`src/rtl/keccak_gather.sv`:
```
// Gathers sixteen 32-bit custom-instruction writes into one 512-bit block and
// offers the block to keccak_ctrl over a valid/ready handshake.
module keccak_gather #(
  parameter int WORD_W    = 32,
  parameter int NUM_WORDS = 16
) (
  input  logic                        clk,
  input  logic                        rst,
  input  logic                        en,
  input  logic                        wr_en,
  input  logic [5:0]                  num,
  input  logic [WORD_W-1:0]           in32,
  input  logic                        flush,
  input  logic                        clr,
  output logic [WORD_W*NUM_WORDS-1:0] out512,
  output logic                        out_valid,
  input  logic                        out_ready,
  output logic [NUM_WORDS-1:0]        word_mask,
  output logic                        busy,
  output logic                        ovf_err
);

  typedef enum logic {FILL = 1'b0, HOLD = 1'b1} state_t;

  state_t                        state_q, state_d;
  logic [WORD_W*NUM_WORDS-1:0]   data_q, data_d;
  logic [NUM_WORDS-1:0]          mask_q, mask_d;
  logic [3:0]                    ptr_q, ptr_d;
  logic                          ovf_q, ovf_d;
  logic [3:0]                    idx;
  logic                          wr_fire;

  assign wr_fire = en & wr_en;
  assign idx     = num[5] ? ptr_q : num[3:0];

  always_comb begin
    state_d = state_q;
    data_d  = data_q;
    mask_d  = mask_q;
    ptr_d   = ptr_q;
    ovf_d   = ovf_q;
    if (clr) begin
      state_d = FILL;
      data_d  = '0;
      mask_d  = '0;
      ptr_d   = '0;
      ovf_d   = 1'b0;
    end else if (state_q == FILL) begin
      if (wr_fire) begin
        for (int k = 0; k < NUM_WORDS; k++) begin
          if (idx == 4'(k)) begin
            data_d[k*WORD_W +: WORD_W] = in32;
            mask_d[k]                  = 1'b1;
          end
        end
        if (num[5]) ptr_d = ptr_q + 4'd1;
      end
      // Block closes on the post-write mask so a same-cycle write+flush is kept.
      if ((&mask_d) || (en && flush && (|mask_d))) state_d = HOLD;
    end else begin
      if (en && (wr_en || flush)) ovf_d = 1'b1;
      if (out_ready) begin
        state_d = FILL;
        data_d  = '0;
        mask_d  = '0;
        ptr_d   = '0;
      end
    end
  end

  always_ff @(posedge clk) begin
    if (rst) begin
      state_q <= FILL;
      data_q  <= '0;
      mask_q  <= '0;
      ptr_q   <= '0;
      ovf_q   <= 1'b0;
    end else begin
      state_q <= state_d;
      data_q  <= data_d;
      mask_q  <= mask_d;
      ptr_q   <= ptr_d;
      ovf_q   <= ovf_d;
    end
  end

  assign out512    = data_q;
  assign word_mask = mask_q;
  assign out_valid = (state_q == HOLD);
  assign busy      = (state_q == HOLD);
  assign ovf_err   = ovf_q;

endmodule

```
`config.mk`:
```
export PLATFORM = asap7
export DESIGN_NAME = keccak_gather
export DESIGN_NICKNAME = d
export VERILOG_FILES = /design/src/rtl/keccak_gather.sv
export SDC_FILE = /design/constraint.sdc
export NUM_CORES = 1
export LEC_CHECK = 0
export BUFFER_PORTS_ARGS = -buffer_cell BUFx3_ASAP7_75t_R
export CAP_MARGIN = 10
export CORE_ASPECT_RATIO = 0.8
export CORE_UTILIZATION = 35
export CORNER = WC
export CTS_CLUSTER_DIAMETER = 30
export DETAILED_ROUTE_END_ITERATION = 16
export SYNTH_ARGS = -nofsm -noshare
export SYNTH_HDL_FRONTEND = slang
export SYNTH_SLANG_ARGS = --single-unit
```
`constraint.sdc`:
```
# times in ps, capacitances in fF
create_clock -name clk -period 645 [get_ports clk]
set_input_delay 129 -clock clk [delete_from_list [all_inputs] [get_ports clk]]
set_output_delay 129 -clock clk [all_outputs]
set_load 1 [all_outputs]
```
==> metrics <==
share of layout cells above drive strength 1 22.65%; ANT nets after route 0; hold_buf cts 0; fin. max-slew vios 0; Clk pin slew, worst setup/hold paths 24 ps; worst slew pin tran 279.4 ps; synthesized area 370.9 µm²; WP data arrival 641 ps; placed cells 3662; outcome finished clean; P&R area growth vs syn 13.93%; part of the cycle the worst path needs 80.74%; P_leak 6393 nW; top cells by area, synth DFFHQNx1, AOI21x1, OR3x1; detailed placement HPWL 7500 µm; RePlAce Congestion 0.5694; number of synthesized register bits 534; Overall Global Routing Usage 10.53%; Synth top area share 41.99%; core region area 1050 µm²; Power Density 3427 nW/µm²; PnR worst setup slack 124.2 ps; total grt overflow 0; Antenna diodes 0; Starting Density 35.32%; Final nets 3471; syn nets 3075; Synth area leader DFFHQNx1; Port Buffers 574; cells after synthesis 3030; WL final 10990 µm; Vias/cell 7.460; standard-cell rows 107; Routed WL per cell 2.958 µm; die height 31.11 µm; Final Non-Filler Cells 3716; CTS tree done; Post-Route Skew 16.92 ps; Seq/Total Area, Yosys 41.99%; data required time of the worst path 765 ps; Clock Tree Root BUFx8; # setup viols final 0; FF-to-FF path depth 7; Skew-Pair Late Insertion Delay 152 ps; top cell types by occurrence after synthesis INVx1, DFFHQNx1, OR3x1; fmax 1920 MHz; Hold Path Cell Cnt 4; CP Capture Type register; count leader, synth INVx1; TNS Setup 0 ps; syn avg cell area 0.1224 µm²; setup slack at placement 57.06 ps; largest net degree at the start of global routing 80; vias in the first global route 23390; Post-CTS Setup Inserts 0; RSZ-0062 raised after global routing false; Slew headroom 12.70%; CTS Sinks 534; DR pass1 iterations 4; first-pass GRT wire length 15290 µm; CTS max path bufs 3; max_cap viols 0; total power 0.001448 W; post-synthesis async set-or-reset flop share 0%; Residual DRC 0; die area 1195 µm²; die width 38.39 µm; worst ir drop on vdd 2134 µV; Critical Path Source Type register; top-level port count 576; Syn. warnings 1; Vias 27720; critical path class reg2reg; post_cts resized 0; HP Class in2reg; DR iter-0 viols 545; Netlist cell types 38; Final Hold Viols 0; crit path time final 520.8 ps; CTS H-Tree Depth 1; Post-synth top flop DFFHQNx1; CP max FO 28; cts bufs inserted 30
-- cell usage in the layout, fill, tap and decap left out, types with 2 or more instances in the layout --
cell,n
AND2x4,6
NAND2x2,7
AND5x1,2
NOR2x1,4
OA21x2,19
AO31x2,4
BUFx10,6
BUFx3,596
AND3x2,2
NAND2x1,519
OR3x1,521
OA211x2,3
OR3x2,2
AO21x1,9
INVx2,2
AND5x2,2
INVx3,4
BUFx6f,26
INVx1,536
BUFx2,33
AND4x1,6
BUFx5,10
AOI21x1,517
DFFHQNx1,534
AND2x2,11
BUFx4f,6
AND3x1,14
BUFx16f,28
INVx6,2
BUFx8,3
-- metal layers --
layer	routed length, µm	global-route usage (%)	up-vias
M7	0	0	-
M6	0	0	0
M5	384	1.997	4
M4	1106	3.240	390
M3	4907	19.60	1766
M2	4594	26.74	15350
M1	-	-	10220
-- kinds of logic (layout without fill, tap and decap cells) --
group / count (synthesis) / after routing / synth area share (%)
AND/OR/NAND/NOR: 1098 / 1098 / 26.30
buffers and inverters: 836 / 1254 / 13.92
AO/OA/AOI/OAI: 562 / 562 / 17.79
flip-flops: 534 / 534 / 41.99
-- worst paths after layout --
| check | from | end | slack (ps) |
|---|---|---|---|
| min | out_ready | ptr_q[2] | 37 |
| max reg2reg | ptr_q[1] | out512[113] | 124 |
| max | ptr_q[1] | out512[113] | 124 |
| min reg2reg | ptr_q[1] | ptr_q[1] | 93 |
-- power breakdown --
group	internal [W]	switching, W	total [W]
clock	0.000301	0.000280	0.000582
combinational	0.0000161	0.0000674	0.0000883
sequential	0.000775	0.00000115	0.000778
-- critical path, cell delays in order, from the launching register on --
cell      delay (ps)
DFFHQNx1          89
INVx1             38
NAND2x2           38
AOI221x1          72
AND3x1            80
BUFx5             81
OR3x1             58
AOI21x1           21
-- per-stage QoR --
step	cell area, µm²	util, %	hold WS (ps)
2_1_floorplan	370.9	-	87.95
3_3_place_gp	409.9	39.04	93.06
3_5_place_dp	409.9	39.04	93.00
4_1_cts	422.5	40.24	26.41
5_1_grt	422.5	40.24	30.03
6_report	422.5	40.24	36.87
-- cell type report --
class | count | area (µm²)
Fill cell | 5253 | 627.4
Multi-Input combinational cell | 1660 | 163.5
Inverter | 539 | 23.63
Clock inverter | 7 | 0.8748
Tap cell | 268 | 7.815
Timing Repair Buffer | 661 | 59.21
Clock buffer | 47 | 11.72
Sequential cell | 534 | 155.7
-- state kept, by name, indices dropped and copies added (netlist names) --
signal and count:
busy 1, out512 512, ovf_err 1, ptr_q 4, word_mask 16
No activity file was read; power rests on OpenSTA's default activity.
